[src/rtl/alu_sequencer.sv]
// alu_sequencer: three-phase (IDLE -> EXEC -> DONE) sequencer that feeds an external ALU
// from a 4 x 8-bit register file, writes the ALU result back and maintains condition flags.
//
// Ports
//   clk, rst_n                      clock, asynchronous active-low reset
//   instr_valid / instr_ready       instruction handshake; ready only while idle
//   instr[7:0]                      {opcode[2:0], rd[1:0], rs[1:0], use_c}
//   reg_wr_en/addr/data             external register preload, honoured only while idle
//   dbg_addr / dbg_data             combinational register file read
//   alu_a, alu_b, alu_carry_in,
//   alu_opcode / alu_out            external ALU operands, opcode and result
//   done                            one-cycle completion pulse
//   result                          last captured alu_out
//   flags                           {GT, EQ, Z, C}
module alu_sequencer (
  input  logic       clk,
  input  logic       rst_n,
  input  logic       instr_valid,
  output logic       instr_ready,
  input  logic [7:0] instr,
  input  logic       reg_wr_en,
  input  logic [1:0] reg_wr_addr,
  input  logic [7:0] reg_wr_data,
  input  logic [1:0] dbg_addr,
  output logic [7:0] dbg_data,
  output logic [7:0] alu_a,
  output logic [7:0] alu_b,
  output logic       alu_carry_in,
  output logic [2:0] alu_opcode,
  input  logic [7:0] alu_out,
  output logic       done,
  output logic [7:0] result,
  output logic [3:0] flags
);

  typedef enum logic [1:0] {StIdle, StExec, StDone} state_e;

  localparam logic [2:0] OpAdd = 3'b000;
  localparam logic [2:0] OpShr = 3'b001;
  localparam logic [2:0] OpShl = 3'b010;
  localparam logic [2:0] OpCmp = 3'b111;

  state_e      state_q;
  logic [7:0]  instr_q;
  logic [7:0]  regs_q [4];
  logic [7:0]  result_q;
  logic        c_q, z_q, eq_q, gt_q;
  logic        done_q;
  logic        ready_q;

  logic [2:0]  op;
  logic [1:0]  rd;
  logic [1:0]  rs;
  logic        use_c;
  logic        exec;
  logic        add_carry;
  logic        carry_nxt;

  assign op    = instr_q[7:5];
  assign rd    = instr_q[4:3];
  assign rs    = instr_q[2:1];
  assign use_c = instr_q[0];
  assign exec  = (state_q == StExec);

  // Operands are only presented while executing so the ALU sees zeros otherwise.
  assign alu_a        = exec ? regs_q[rd] : 8'h00;
  assign alu_b        = exec ? regs_q[rs] : 8'h00;
  assign alu_carry_in = exec & use_c & c_q;
  assign alu_opcode   = op;

  // Carry out of the 9-bit sum, computed here rather than trusted from the ALU.
  assign add_carry = (({1'b0, alu_a} + {1'b0, alu_b} + {8'h00, alu_carry_in}) > 9'd255);

  always_comb begin
    carry_nxt = 1'b0;
    case (op)
      OpAdd:   carry_nxt = add_carry;
      OpShr:   carry_nxt = alu_b[0];
      OpShl:   carry_nxt = alu_b[7];
      default: carry_nxt = 1'b0;
    endcase
  end

  always_ff @(posedge clk or negedge rst_n) begin
    if (!rst_n) begin
      state_q  <= StIdle;
      instr_q  <= 8'h00;
      result_q <= 8'h00;
      c_q      <= 1'b0;
      z_q      <= 1'b0;
      eq_q     <= 1'b0;
      gt_q     <= 1'b0;
      done_q   <= 1'b0;
      ready_q  <= 1'b1;
      for (int i = 0; i < 4; i++) begin
        regs_q[i] <= 8'h00;
      end
    end else begin
      case (state_q)
        StIdle: begin
          // A preload on the accepting edge lands before EXEC reads the file.
          if (reg_wr_en) begin
            regs_q[reg_wr_addr] <= reg_wr_data;
          end
          if (instr_valid) begin
            instr_q <= instr;
            state_q <= StExec;
            ready_q <= 1'b0;
          end
        end
        StExec: begin
          result_q <= alu_out;
          if (op == OpCmp) begin
            eq_q <= (alu_a == alu_b);
            gt_q <= (alu_a > alu_b);
          end else begin
            regs_q[rd] <= alu_out;
            c_q        <= carry_nxt;
            z_q        <= (alu_out == 8'h00);
          end
          done_q  <= 1'b1;
          state_q <= StDone;
        end
        StDone: begin
          done_q  <= 1'b0;
          ready_q <= 1'b1;
          state_q <= StIdle;
        end
        default: begin
          done_q  <= 1'b0;
          ready_q <= 1'b1;
          state_q <= StIdle;
        end
      endcase
    end
  end

  assign instr_ready = ready_q;
  assign done        = done_q;
  assign result      = result_q;
  assign flags       = {gt_q, eq_q, z_q, c_q};
  assign dbg_data    = regs_q[dbg_addr];

endmodule

[config.mk]
export PLATFORM = asap7
export DESIGN_NAME = alu_sequencer
export DESIGN_NICKNAME = d
export VERILOG_FILES = /design/src/rtl/alu_sequencer.sv
export SDC_FILE = /design/constraint.sdc
export NUM_CORES = 1
export LEC_CHECK = 0
export BUFFER_PORTS_ARGS = -buffer_cell BUFx2_ASAP7_75t_R
export CAP_MARGIN = 20
export CORE_MARGIN = 1.2
export CORE_UTILIZATION = 55
export CORNER = BC
export CTS_CLUSTER_SIZE = 40
export DETAILED_ROUTE_END_ITERATION = 8
export GPL_TIMING_DRIVEN = 0
export HOLD_SLACK_MARGIN = 15.0
export PLACE_DENSITY = 0.79
export SLEW_MARGIN = 10
export SYNTH_ARGS = -nofsm -noshare
export SYNTH_HDL_FRONTEND = slang
export SYNTH_SLANG_ARGS = --single-unit
[constraint.sdc]
# times in ps, capacitances in fF
create_clock -name clk -period 349 [get_ports clk]
set_clock_uncertainty 20 [all_clocks]
set_input_delay 69.8 -clock clk [delete_from_list [all_inputs] [get_ports clk]]
set_output_delay 69.8 -clock clk [all_outputs]
set_load 2 [all_outputs]
; Word level (Yosys, flattened, before mapping)
; Cells that the tools add are included.
[word_totals]
word_cells = 76
out_inout_bits = 42
in_bits = 32
reg_bits = 56
[classes]
order_cmp = 8
add_sub_neg = 2
bitwise = 8
n_eq_ne = 8
mux = 26
reduce_logical = 11
[op_table]
columns = cell, count
row1 = 8-bit two-way mux, 10
row2 = 32-bit bitwise mux, 2
row3 = 32-bit two-way mux, 2
row4 = 32-bit one-hot mux with 2 select lines, 1
row5 = 8-bit binary-select mux with 2-bit select, 3
row6 = 8-bit demux with 2-bit select, 2
row7 = "3-bit >= comparator, second input constant", 4
row8 = 2-bit inverter with 3-bit output, 4
row9 = 8-bit by 8-bit adder with 9-bit output, 1
row10 = 9-bit by 1-bit adder with 9-bit output, 1
row11 = "9-bit by 8-bit > comparator with 1-bit output, second input constant", 1
row12 = 8-bit equality test, 1
row13 = 8-bit > comparator, 1
row14 = 8-bit logical NOT, 1
row15 = 2-bit AND reduction, 4
row16 = "3-bit by 1-bit < comparator with 1-bit output, second input constant", 2
row17 = "2-bit inequality test, second input constant", 3
row18 = 1-bit one-hot mux with 2 select lines, 2
row19 = 2-bit one-hot mux with 2 select lines, 1
row20 = "3-bit by 1-bit equality test with 1-bit output, second input constant", 1
row21 = "3-bit by 2-bit equality test with 1-bit output, second input constant", 1
row22 = "3-bit equality test, second input constant", 1
row23 = 3-bit logical NOT, 1
row24 = 1-bit one-hot mux with 3 select lines, 1
row25 = other kinds (9), 12

; Longest topological paths before layout
; Gate-level depths: netlist (run 1).
[depth]
word_depth = 9
mapped_depth = 10
ltp_nobuf = 9

; Least setup slack after synthesis (run 1)
; No wires, ideal clock.
[synth_path]
path_type = flip-flop to output port
startpoint = register state_q[0]
endpoint = output port alu_a[0]
arrival_ps = 199.2
n_path_buf = 4
required_ps = 259.2
path_stages_with_launch = 9
slack_ps = 60.0
path_cell_list = DFFASRHQNx1 INVx1 NAND2x1 INVx1 BUFx2 BUFx2 BUFx2 BUFx2 AND2x2
[synth_between]
elab_chain_len = 2
[synth_lines]
columns = element, line
row1 = "start, declared", 43  ; state_e state_q;
row2 = "start signal, assigned", 86  ; state_q <= StIdle;
row3 = "start signal, assigned", 107  ; state_q <= StExec;
row4 = "start signal, assigned", 122  ; state_q <= StDone;
row5 = 2-bit by 1-bit equality test with 1-bit output, 63  ; assign exec = (state_q == StExec);
row6 = 8-bit two-way mux, 66  ; assign alu_a = exec ? regs_q[rd] : 8'h00;
row7 = "end, declared", 26  ; output logic [7:0] alu_a,
; No other way between the ends.

; Final worst setup path (run 1)
[layout_path]
startpoint = register state_q[0]
endpoint = output port alu_a[1]
; The elaborated chain is that of the path after synthesis.

==> results of run 1 <==
==> sequential cells by signal, indices dropped and copies added, names as in the netlist <==
name and cells:
done 1, z_q 1, instr_ready 1, eq_q 1, state_q 2, result 8
gt_q 1, c_q 1, instr_q 8, regs_q 32
==> worst max-delay path, stage by stage (launching register included) <==
cell,delay [ps]
DFFASRHQNx1,51
INVx1,11
NAND2x1,15
INVx2,16
BUFx6f,23
BUFx2,33
AND2x2,25
BUFx2,15
==> path summary, 6_finish.rpt <==
path / end / slack [ps] / from
worst max register to register: c_q / 65 / instr_q[2]
worst min register to register: instr_ready / 20 / instr_ready
worst min-delay path: regs_q[13] / 17 / reg_wr_data[5]
worst max-delay path: alu_a[1] / 18 / state_q[0]
min in group asynchronous: gt_q / 22 / rst_n
max in group asynchronous: instr_ready / 200 / rst_n
==> cell usage after synthesis <==
master,n,area (um^2)
AO21x1,78,6.82
MAJx2,4,0.525
NAND2x1,42,3.67
INVx2,1,0.0583
XNOR2x1,2,0.350
OR5x1,1,0.117
OR2x2,6,0.525
DFFASRHQNx1,56,21.2
OA221x2,3,0.700
AO211x2,2,0.467
AO32x1,31,3.62
NAND3x1,2,0.321
AOI221x1,4,0.816
OA21x2,34,3.47
AO21x2,4,0.408
AOI22x1,1,0.146
AO22x1,1,0.131
OR4x1,2,0.204
OR3x1,3,0.262
AND3x1,17,1.49
BUFx6f,4,0.583
AO22x2,1,0.146
AOI21x1,6,0.700
AND4x1,3,0.306
XOR2x2,3,0.481
AND2x2,24,2.10
BUFx12f,1,0.262
OA211x2,30,3.50
INVx1,49,2.14
BUFx3,4,0.350
BUFx2,32,2.33
TIEHIx1,1,0.0437
XNOR2x2,3,0.481
OAI21x1,4,0.467
AO31x2,1,0.233
NOR2x1,35,3.06
==> repair_timing <==
item / 4_1_cts / 5_1_grt
setup endpoints to repair: 11 / 9
resized for setup: 4 / 0
hold buffers: 8 / 0
hold endpoints to repair: 8 / 0
==> cell type report <==
class | count | area [um^2]
multi-input cells | 347 | 35.5
fillers | 594 | 35.0
flip-flops and latches | 56 | 21.2
repair buffers | 80 | 5.83
plain buffers | 39 | 3.46
tie cells | 56 | 2.45
inverters | 50 | 2.22
well taps | 76 | 2.22
clock buffers | 5 | 0.365
clock inverters | 3 | 0.277
==> power breakdown <==
| group | leakage, nW | switching (mW) | internal (mW) |
|---|---|---|---|
| Combinational | 30.2 | 0.479 | 0.516 |
| Clock | 0.429 | 0.0866 | 0.0271 |
| Sequential | 6.54 | 0.102 | 0.370 |
==> metrics by stage <==
step | utilization | instances | worst slack (ps) | total power [mW] | hold WS (ps)
3_3_place_gp | 0.667 | 698 | 12.6 | 1.45 | 19.5
5_1_grt | 0.677 | 712 | 8.93 | 1.63 | 15.6
2_1_floorplan | - | 550 | 60.0 | 1.30 | 18.1
4_1_cts | 0.678 | 713 | 4.76 | 1.57 | 16.1
3_5_place_dp | 0.667 | 698 | 12.8 | 1.46 | 20.1
6_report | 0.677 | 712 | 18.4 | 1.58 | 17.1
==> metal layers <==
| metal | vias to the layer above | track usage | share of wire |
|---|---|---|---|
| M1 | 1965 | - | - |
| M2 | 2852 | 0.248 | 0.34 |
| M3 | 476 | 0.231 | 0.50 |
| M4 | 44 | 0.0296 | 0.14 |
| M5 | 0 | 0.0193 | 0.025 |
| M6 | 0 | 0 | 0 |
| M7 | - | 0 | 0 |
==> logic make-up (layout without fill, tap and decap cells) <==
family	after synthesis	after routing	share of synthesized area
AO/OA/AOI/OAI	200	200	0.346
AND/OR/NAND/NOR	135	135	0.193
buffers and inverters	91	177	0.0917
flip-flops	56	56	0.340
XOR/XNOR	8	8	0.0210
adder cells (fa/ha/maj)	4	4	0.00840
other	1	56	0.000700
==> results.sh, run 1 <==
export IMPL_setup_viol=0
export IMPL_hp_class="in2reg"
export IMPL_crit_type="reg2out"
export IMPL_crit_path_max_fanout=19
export IMPL_vdd_drop_max_mv=7.34
export IMPL_num_io_pins=74
export IMPL_grt_pass1_wl_mm=2.39
export IMPL_relSlewSlack=0.292
export IMPL_clock_path_buffers=2
export IMPL_yosysSeqAreaShare=0.340
export IMPL_grt_usage=0.109
export IMPL_grt_overflow=0
export IMPL_finalCritPeriodShare=0.947
export IMPL_cts_tree="done"
export IMPL_cts_root_buf="BUFx2"
export IMPL_m3WireLength_um=766
export IMPL_fp_dieW_um=13.1
export IMPL_final_layout_size_suffix_gt1_frac=0.384
export IMPL_coreArea_um2=109
export IMPL_die_area_um2=171
export IMPL_cp_arrival_ps=241
export IMPL_area_growth_pct=17.7
export IMPL_initial_core_util=0.576
export IMPL_clock_fmax_mhz=3020
export IMPL_insertion_delay_ps=46
export IMPL_max_cap_viol_count=0
export IMPL_vias=5337
export IMPL_gp_congestion=0.634
export IMPL_cts_sinks=56
export IMPL_cts_setup_buffers=0
export IMPL_io_buffers=72
export IMPL_diodes=0
export IMPL_syn_area_um2=62.5
export IMPL_grt_pass1_vias=4754
export IMPL_ant_nets=0
export IMPL_rsz0062_at_grt="false"
export IMPL_num_rows=38
export IMPL_yosys_warnings=1
export IMPL_slew_viol_final=0
export IMPL_drc=0
export IMPL_fin_tns_setup_ps=0
export IMPL_worst_pin_slew_ps=226
export IMPL_wl_m2_um=518
export IMPL_avgSynthCellArea_um2=0.126
export IMPL_reg2reg_depth=8
export IMPL_grt_max_degree=57
export IMPL_synth_seq_cells=56
export IMPL_synth_cell_types=36
export IMPL_path_clk_slew_ps=40
export IMPL_powerDensity_nw_per_um2=21500
export IMPL_postLayoutCellArea_um2=73.6
export IMPL_syn_inst=495
export IMPL_dr_wl_m4_um=220
export IMPL_first_pass_iters=4
export IMPL_avgViaCountPerCell=7.50
export IMPL_die_y_um=13.1
export IMPL_final_cell_mix="114 x BUFx2, 78 x AO21x1, 56 x DFFASRHQNx1, 56 x TIEHIx1, 48 x INVx1"
export IMPL_end_kind="primary output"
export IMPL_final_common_cell="BUFx2"
export IMPL_startpoint_type="flip-flop"
export IMPL_first_iter_violations=179
export IMPL_place_area_um2=72.4
export IMPL_hold_viol_final=0
export IMPL_hpwlAfterDp_mm=1.22
export IMPL_status="finished clean"
export IMPL_required_ps=259
export IMPL_htreeDepth=2
export IMPL_min_period_ps=331
export IMPL_p_leak_nw=37.1
export IMPL_numCtsBuffers=5
export IMPL_min_delay_path_depth=3
export IMPL_design_final_nets=667
export IMPL_routedWlPerCell_um=2.17
export IMPL_drt_total_wl_mm=1.55
Note: power is estimated with default switching activity, not from simulation.
==> run 2, diff against run 1 <==
Settings changed: MAX_ROUTING_LAYER set to M5.
==> run 2 against run 1 <==
  * Combinational power about the same
  * Utilization rose by 0.081 points
  * Cell count is 0.14% higher
  * Sequential power about the same
  * Critical path depth rose by 1
  * Register-to-register slack is essentially flat
  * Setup slack worse by 8.5 ps
  * Hold slack improved by 0.61 ps
  * First-iteration DRC count shrank 4.5%
  * Count of clock-buffer cells in the layout unchanged
  * Final area rose by 0.12%
  * Sequential share of layout area about the same
  * Critical endpoint is now alu_a[3]
==> results.sh, run 2 (synthesis gave the netlist of run 1 again) <==
export IMPL_top_register="regs_q"
export IMPL_fin_tns_setup_ps=0
export IMPL_swShare=0.422
export IMPL_setup_viol=0
export IMPL_grt_usage=0.142
export IMPL_final_common_cell="BUFx2"
export IMPL_die_y_um=13.1
export IMPL_setup_slack_ps=9.88
export IMPL_relSlewSlack=0.292
export IMPL_hold_viol_final=0
export IMPL_drc=0
export IMPL_startpoint_type="flip-flop"
export IMPL_grt_pass1_vias=4766
export IMPL_min_period_ps=339
export IMPL_p_switching_mw=0.666
export IMPL_power_frac_comb=0.629
export IMPL_fp_dieW_um=13.1
export IMPL_powerDensity_nw_per_um2=21500
export IMPL_first_iter_violations=171
export IMPL_slew_viol_final=0
export IMPL_design_final_nets=668
export IMPL_final_cell_mix="114 x BUFx2, 78 x AO21x1, 56 x DFFASRHQNx1, 56 x TIEHIx1, 48 x INVx1"
export IMPL_routedWlPerCell_um=2.17
export IMPL_crit_type="reg2out"
export IMPL_cts_root_buf="BUFx2"
export IMPL_vdd_drop_max_mv=7.32
export IMPL_htreeDepth=2
export IMPL_clock_fmax_mhz=2950
export IMPL_initial_core_util=0.576
export IMPL_final_layout_size_suffix_gt1_frac=0.385
export IMPL_fill_cells=594
export IMPL_numCtsBuffers=5
export IMPL_clkPwrFrac=0.072
export IMPL_ff2ff_setup_slack_ps=64
export IMPL_num_rows=38
export IMPL_insertion_delay_ps=46
export IMPL_p_leak_nw=37.2
export IMPL_p_total_mw=1.58
export IMPL_grt_pass1_wl_mm=2.39
export IMPL_internal_power_mw=0.914
export IMPL_avgViaCountPerCell=7.37
export IMPL_area_growth_pct=17.8
export IMPL_num_io_pins=74
export IMPL_ant_nets=0
export IMPL_required_ps=259
export IMPL_pwr_share_seq=0.299
export IMPL_hp_class="in2reg"
export IMPL_drt_total_wl_mm=1.55
export IMPL_first_pass_iters=4
export IMPL_path_buf_inv=6
export IMPL_crit_slowest_cell="DFFASRHQNx1"
export IMPL_grt_max_degree=57
export IMPL_cts_setup_buffers=0
export IMPL_critPathMaxStageDelay_ps=51
export IMPL_path_cells="INVx1 -> NAND2x1 -> INVx2 -> BUFx6f -> BUFx2 -> BUFx3 -> AND2x2 -> BUFx2"
export IMPL_hpwlAfterDp_mm=1.22
export IMPL_path_clk_slew_ps=41
export IMPL_status="finished clean"
export IMPL_finalCritPeriodShare=0.972
export IMPL_gp_congestion=0.710
export IMPL_cp_arrival_ps=249
export IMPL_multi_input_area_um2=35.5
export IMPL_vias=5254
export IMPL_place_area_um2=72.4
export IMPL_io_buffers=72
export IMPL_fin_util=0.678
export IMPL_cts_tree="done"
export IMPL_die_area_um2=171
export IMPL_end_kind="primary output"
export IMPL_worst_pin_slew_ps=226
export IMPL_fin_hold_ws_ps=17.8
export IMPL_diodes=0
export IMPL_crit_top_cell="BUFx2"
export IMPL_clock_path_buffers=2
export IMPL_crit_path_max_fanout=19
export IMPL_regArea_um2=21.2
export IMPL_rsz0062_at_grt="false"
export IMPL_grt_overflow=0
export IMPL_max_cap_viol_count=0
export IMPL_cp_top_family="buffers and inverters"
export IMPL_place_ws_ps=12.7
export IMPL_dp_cells=698
export IMPL_cts_sinks=56
export IMPL_coreArea_um2=109
export IMPL_fin_cells=713
export IMPL_postLayoutCellArea_um2=73.6
export IMPL_largest_reg_flops=32
==> run 2: worst paths after layout <==
path	startpoint	endpoint	cells past startpoint
min in group asynchronous	rst_n	gt_q	1
max in group asynchronous	rst_n	instr_ready	1
worst min-delay path	reg_wr_data[1]	regs_q[9]	3
worst max-delay path	state_q[0]	alu_a[3]	8
worst min register to register	instr_ready	instr_ready	1
worst max register to register	instr_q[2]	c_q	8
==> run 2: layer usage <==
| layer | track usage | vias to the layer above | share of wire | wire, um |
|---|---|---|---|---|
| M1 | - | 1967 | - | - |
| M3 | 0.231 | 416 | 0.50 | 768 |
| M7 | - | - | 0 | 0 |
| M5 | 0.0190 | 0 | 0.027 | 42 |
| M4 | 0.0230 | 55 | 0.12 | 188 |
| M6 | - | 0 | 0 | 0 |
| M2 | 0.255 | 2816 | 0.35 | 545 |
==> run 2: layout make-up <==
type	instances	area share
plain buffers	40	0.0481
well taps	76	0.0301
multi-input cells	347	0.482
tie cells	56	0.0333
clock buffers	5	0.00495
inverters	50	0.0301
repair buffers	80	0.0792
flip-flops and latches	56	0.288
clock inverters	3	0.00376
==> run 2: tightest hold or removal path, delay by kind of cell <==
family,cells,cell delay [ps]
compound gates,2,16
buf+inv,1,13
==> run 2: repair_timing <==
item                                    in CTS  in global routing
hold buffers                                 8                  0
resized for setup                            4                  1
endpoints found under the setup margin      11                  9
endpoints found under the hold margin        8                  0
pin swaps                                    0                  0
==> run 2: power by group through the flow <==
stage,Combinational [mW],Clock (mW),Sequential [mW]
6_report,0.995,0.114,0.472
5_1_grt,1.03,0.120,0.476
4_1_cts,0.989,0.114,0.469
3_5_place_dp,0.985,0,0.477
3_3_place_gp,0.973,0,0.474
2_1_floorplan,0.839,0,0.459
==> run 3, diff against run 2 <==
Settings changed: ABC_AREA set to 1, CORE_UTILIZATION 55 to 53.
Clock period 349 ps to 310 ps, I/O delays scaled along.
==> run 3 against run 2 <==
  * Critical path depth decreased by 1
  * Sequential share of layout area decreased by 1.1 points
  * Utilization decreased by 2.8 points
==> results.sh, run 3 <==
export IMPL_status="finished clean"
export IMPL_worst_pin_slew_ps=230
export IMPL_initial_core_util=0.544
export IMPL_avgSynthCellArea_um2=0.125
export IMPL_path_cells="BUFx12 -> AND2x4 -> BUFx6f -> AO22x1 -> OA21x2 -> BUFx6f -> BUFx2"
export IMPL_cts_root_buf="BUFx4"
export IMPL_internal_power_mw=0.761
export IMPL_synth_cell_types=35
export IMPL_syn_area_um2=64.1
export IMPL_cp_top_family="buffers and inverters"
export IMPL_avgViaCountPerCell=6.89
export IMPL_top_register="regs_q"
export IMPL_synthTopCellsByArea="DFFASRHQNx1 33%, AO21x1 14%, NOR2x1 12%, AO32x1 5.8%, NAND2x1 4.9%"
export IMPL_num_rows=40
export IMPL_syn_inst=512
export IMPL_cp_arrival_ps=224
export IMPL_post_synth_top_count_cell="AO21x1"
export IMPL_crit_slowest_cell="DFFASRHQNx1"
export IMPL_p_leak_nw=40.0
export IMPL_yosys_warnings=1
export IMPL_reg2reg_from="instr_q[4]"
export IMPL_grt_overflow=0
export IMPL_fp_dieW_um=13.4
export IMPL_grt_pass1_vias=4768
export IMPL_cts_sinks=56
export IMPL_drc=0
export IMPL_end_kind="primary output"
export IMPL_diodes=0
export IMPL_powerDensity_nw_per_um2=17700
export IMPL_ys_async_sr_fraction=1.00
export IMPL_pwr_share_seq=0.340
export IMPL_gp_congestion=0.611
export IMPL_min_period_ps=306
export IMPL_hold_viol_final=0
export IMPL_required_ps=228
export IMPL_die_y_um=13.4
export IMPL_grt_max_degree=57
export IMPL_path_clk_slew_ps=23
export IMPL_crit_top_cell="BUFx6f"
export IMPL_critPathMaxStageDelay_ps=53
export IMPL_setup_viol=0
export IMPL_final_cell_mix="104 x BUFx2, 99 x AO21x1, 90 x NOR2x1"
export IMPL_rsz0062_at_grt="false"
export IMPL_io_buffers=71
export IMPL_drt_total_wl_mm=1.47
export IMPL_routedWlPerCell_um=1.97
export IMPL_ys_flop_type="DFFASRHQNx1"
export IMPL_synth_common_cells="100 x AO21x1, 90 x NOR2x1, 56 x DFFASRHQNx1"
export IMPL_largest_reg_flops=32
export IMPL_vdd_drop_max_mv=9.15
export IMPL_first_pass_iters=4
export IMPL_critPathLaunch="instr_q[4]"
export IMPL_dp_cells=718
export IMPL_yosysSeqAreaShare=0.331
export IMPL_p_switching_mw=0.594
export IMPL_grt_pass1_wl_mm=2.32
export IMPL_startpoint_type="flip-flop"
export IMPL_fin_cells=747
export IMPL_insertion_delay_ps=46
export IMPL_num_io_pins=74
export IMPL_final_layout_size_suffix_gt1_frac=0.273
export IMPL_ant_nets=0
export IMPL_slew_viol_final=0
export IMPL_numCtsBuffers=5
export IMPL_design_final_nets=698
export IMPL_die_area_um2=180
export IMPL_area_growth_pct=19.4
export IMPL_first_iter_violations=71
export IMPL_max_cap_viol_count=0
export IMPL_clkPwrFrac=0.111
export IMPL_swShare=0.438
export IMPL_crit_path_max_fanout=10
export IMPL_power_frac_comb=0.549
export IMPL_vias=5147
export IMPL_hpwlAfterDp_mm=1.15
export IMPL_synth_top_area_share=0.331
export IMPL_hp_class="in2async"
export IMPL_clock_fmax_mhz=3270
export IMPL_cts_tree="done"
export IMPL_relSlewSlack=0.281
export IMPL_grt_usage=0.129
export IMPL_clock_path_buffers=2
export IMPL_yosysTopAreaCell="DFFASRHQNx1"
export IMPL_finalCritPeriodShare=0.986
export IMPL_crit_type="reg2out"
export IMPL_final_common_cell="BUFx2"
export IMPL_fin_tns_setup_ps=0
export IMPL_coreArea_um2=118
export IMPL_synth_seq_cells=56
export IMPL_htreeDepth=2
export IMPL_path_buf_inv=4
## run 3: changes by cell type after synthesis, moves of 6 or more
cell	change
BUFx3	+9
NOR2x1	+55
AND2x2	-18
AND3x1	-7
OA21x2	-28
OA211x2	-29
OR2x2	-6
NAND2x1	-6
OAI21x1	+21
BUFx2	-14
AOI21x1	+18
AO21x1	+22
## run 3: logic make-up (layout without fill, tap and decap cells)
logic type | count (synthesis) | count (layout) | share of synthesized area
AO/OA/AOI/OAI | 192 | 192 | 0.304
AND/OR/NAND/NOR | 153 | 153 | 0.216
other | 1 | 56 | 0.000682
buffers and inverters | 95 | 195 | 0.112
XOR/XNOR | 11 | 11 | 0.0284
adder cells (fa/ha/maj) | 4 | 4 | 0.00819
flip-flops | 56 | 56 | 0.331
## run 3: final cells by class
class	count	area, um^2
plain buffers	43	4.64
clock buffers	6	0.685
clock inverters	2	0.175
fillers	667	41.3
inverters	52	2.57
multi-input cells	360	35.7
flip-flops and latches	56	21.2
well taps	80	2.33
tie cells	56	2.45
repair buffers	92	6.79
## run 3: worst register-to-register path, stage delays in order (launching register included)
cell and delay (ps):
DFFASRHQNx1 53, BUFx12 25, AND2x4 16, BUFx6f 14
AO22x1 20, OA21x2 18, BUFx6f 15, XOR2x1 21
NAND2x2 13, NOR2x2 11, INVx2 7, OAI21x1 10
OAI21x1 11
## run 3: path summary, 6_finish.rpt
path	end	slack (ps)	cells past startpoint
max reg2reg	gt_q	43	12
max in group asynchronous	instr_ready	173	1
min in group clk	result[3]	17	2
min reg2reg	instr_ready	28	2
min	eq_q	14	1
max	alu_a[7]	4	7
## run 3: per-stage QoR
| step | util | total power, mW | hold WS [ps] | setup WS [ps] | instance area (um^2) |
|---|---|---|---|---|---|
| 6_report | 0.650 | 1.35 | 13.9 | 4.43 | 76.5 |
| 5_1_grt | 0.650 | 1.40 | 15.3 | 0.0619 | 76.5 |
| 4_1_cts | 0.646 | 1.35 | 15.3 | 2.10 | 76.1 |
| 3_5_place_dp | 0.628 | 1.19 | 27.6 | 35.7 | 74.0 |
| 3_3_place_gp | 0.628 | 1.18 | 26.6 | 37.5 | 74.0 |
| 2_1_floorplan | - | 1.06 | 16.2 | 53.2 | 66.5 |
## run 3: what timing repair did
action                                 4_1_cts  5_1_grt
cloned                                       0        0
setup endpoints to repair                    2        2
hold buffers                                14        1
setup buffers                                2        4
gates resized for setup                      1        4
endpoints found under the hold margin       14        1
## run 3: power by group through the flow
stage | logic [mW] | registers [mW] | clock network (mW)
detailed placement | 0.727 | 0.467 | 0
global placement | 0.717 | 0.466 | 0
CTS | 0.736 | 0.460 | 0.152
global route | 0.775 | 0.467 | 0.160
floorplan | 0.610 | 0.446 | 0
finish | 0.743 | 0.460 | 0.151
## run 3: routing by layer
layer | GRT usage | routed length (um) | vias up
M1 | - | - | 1971
M2 | 0.233 | 541 | 2742
M3 | 0.209 | 739 | 390
M4 | 0.0166 | 147 | 44
M5 | 0.0223 | 42 | 0
M6 | - | 0 | 0
M7 | - | 0 | -
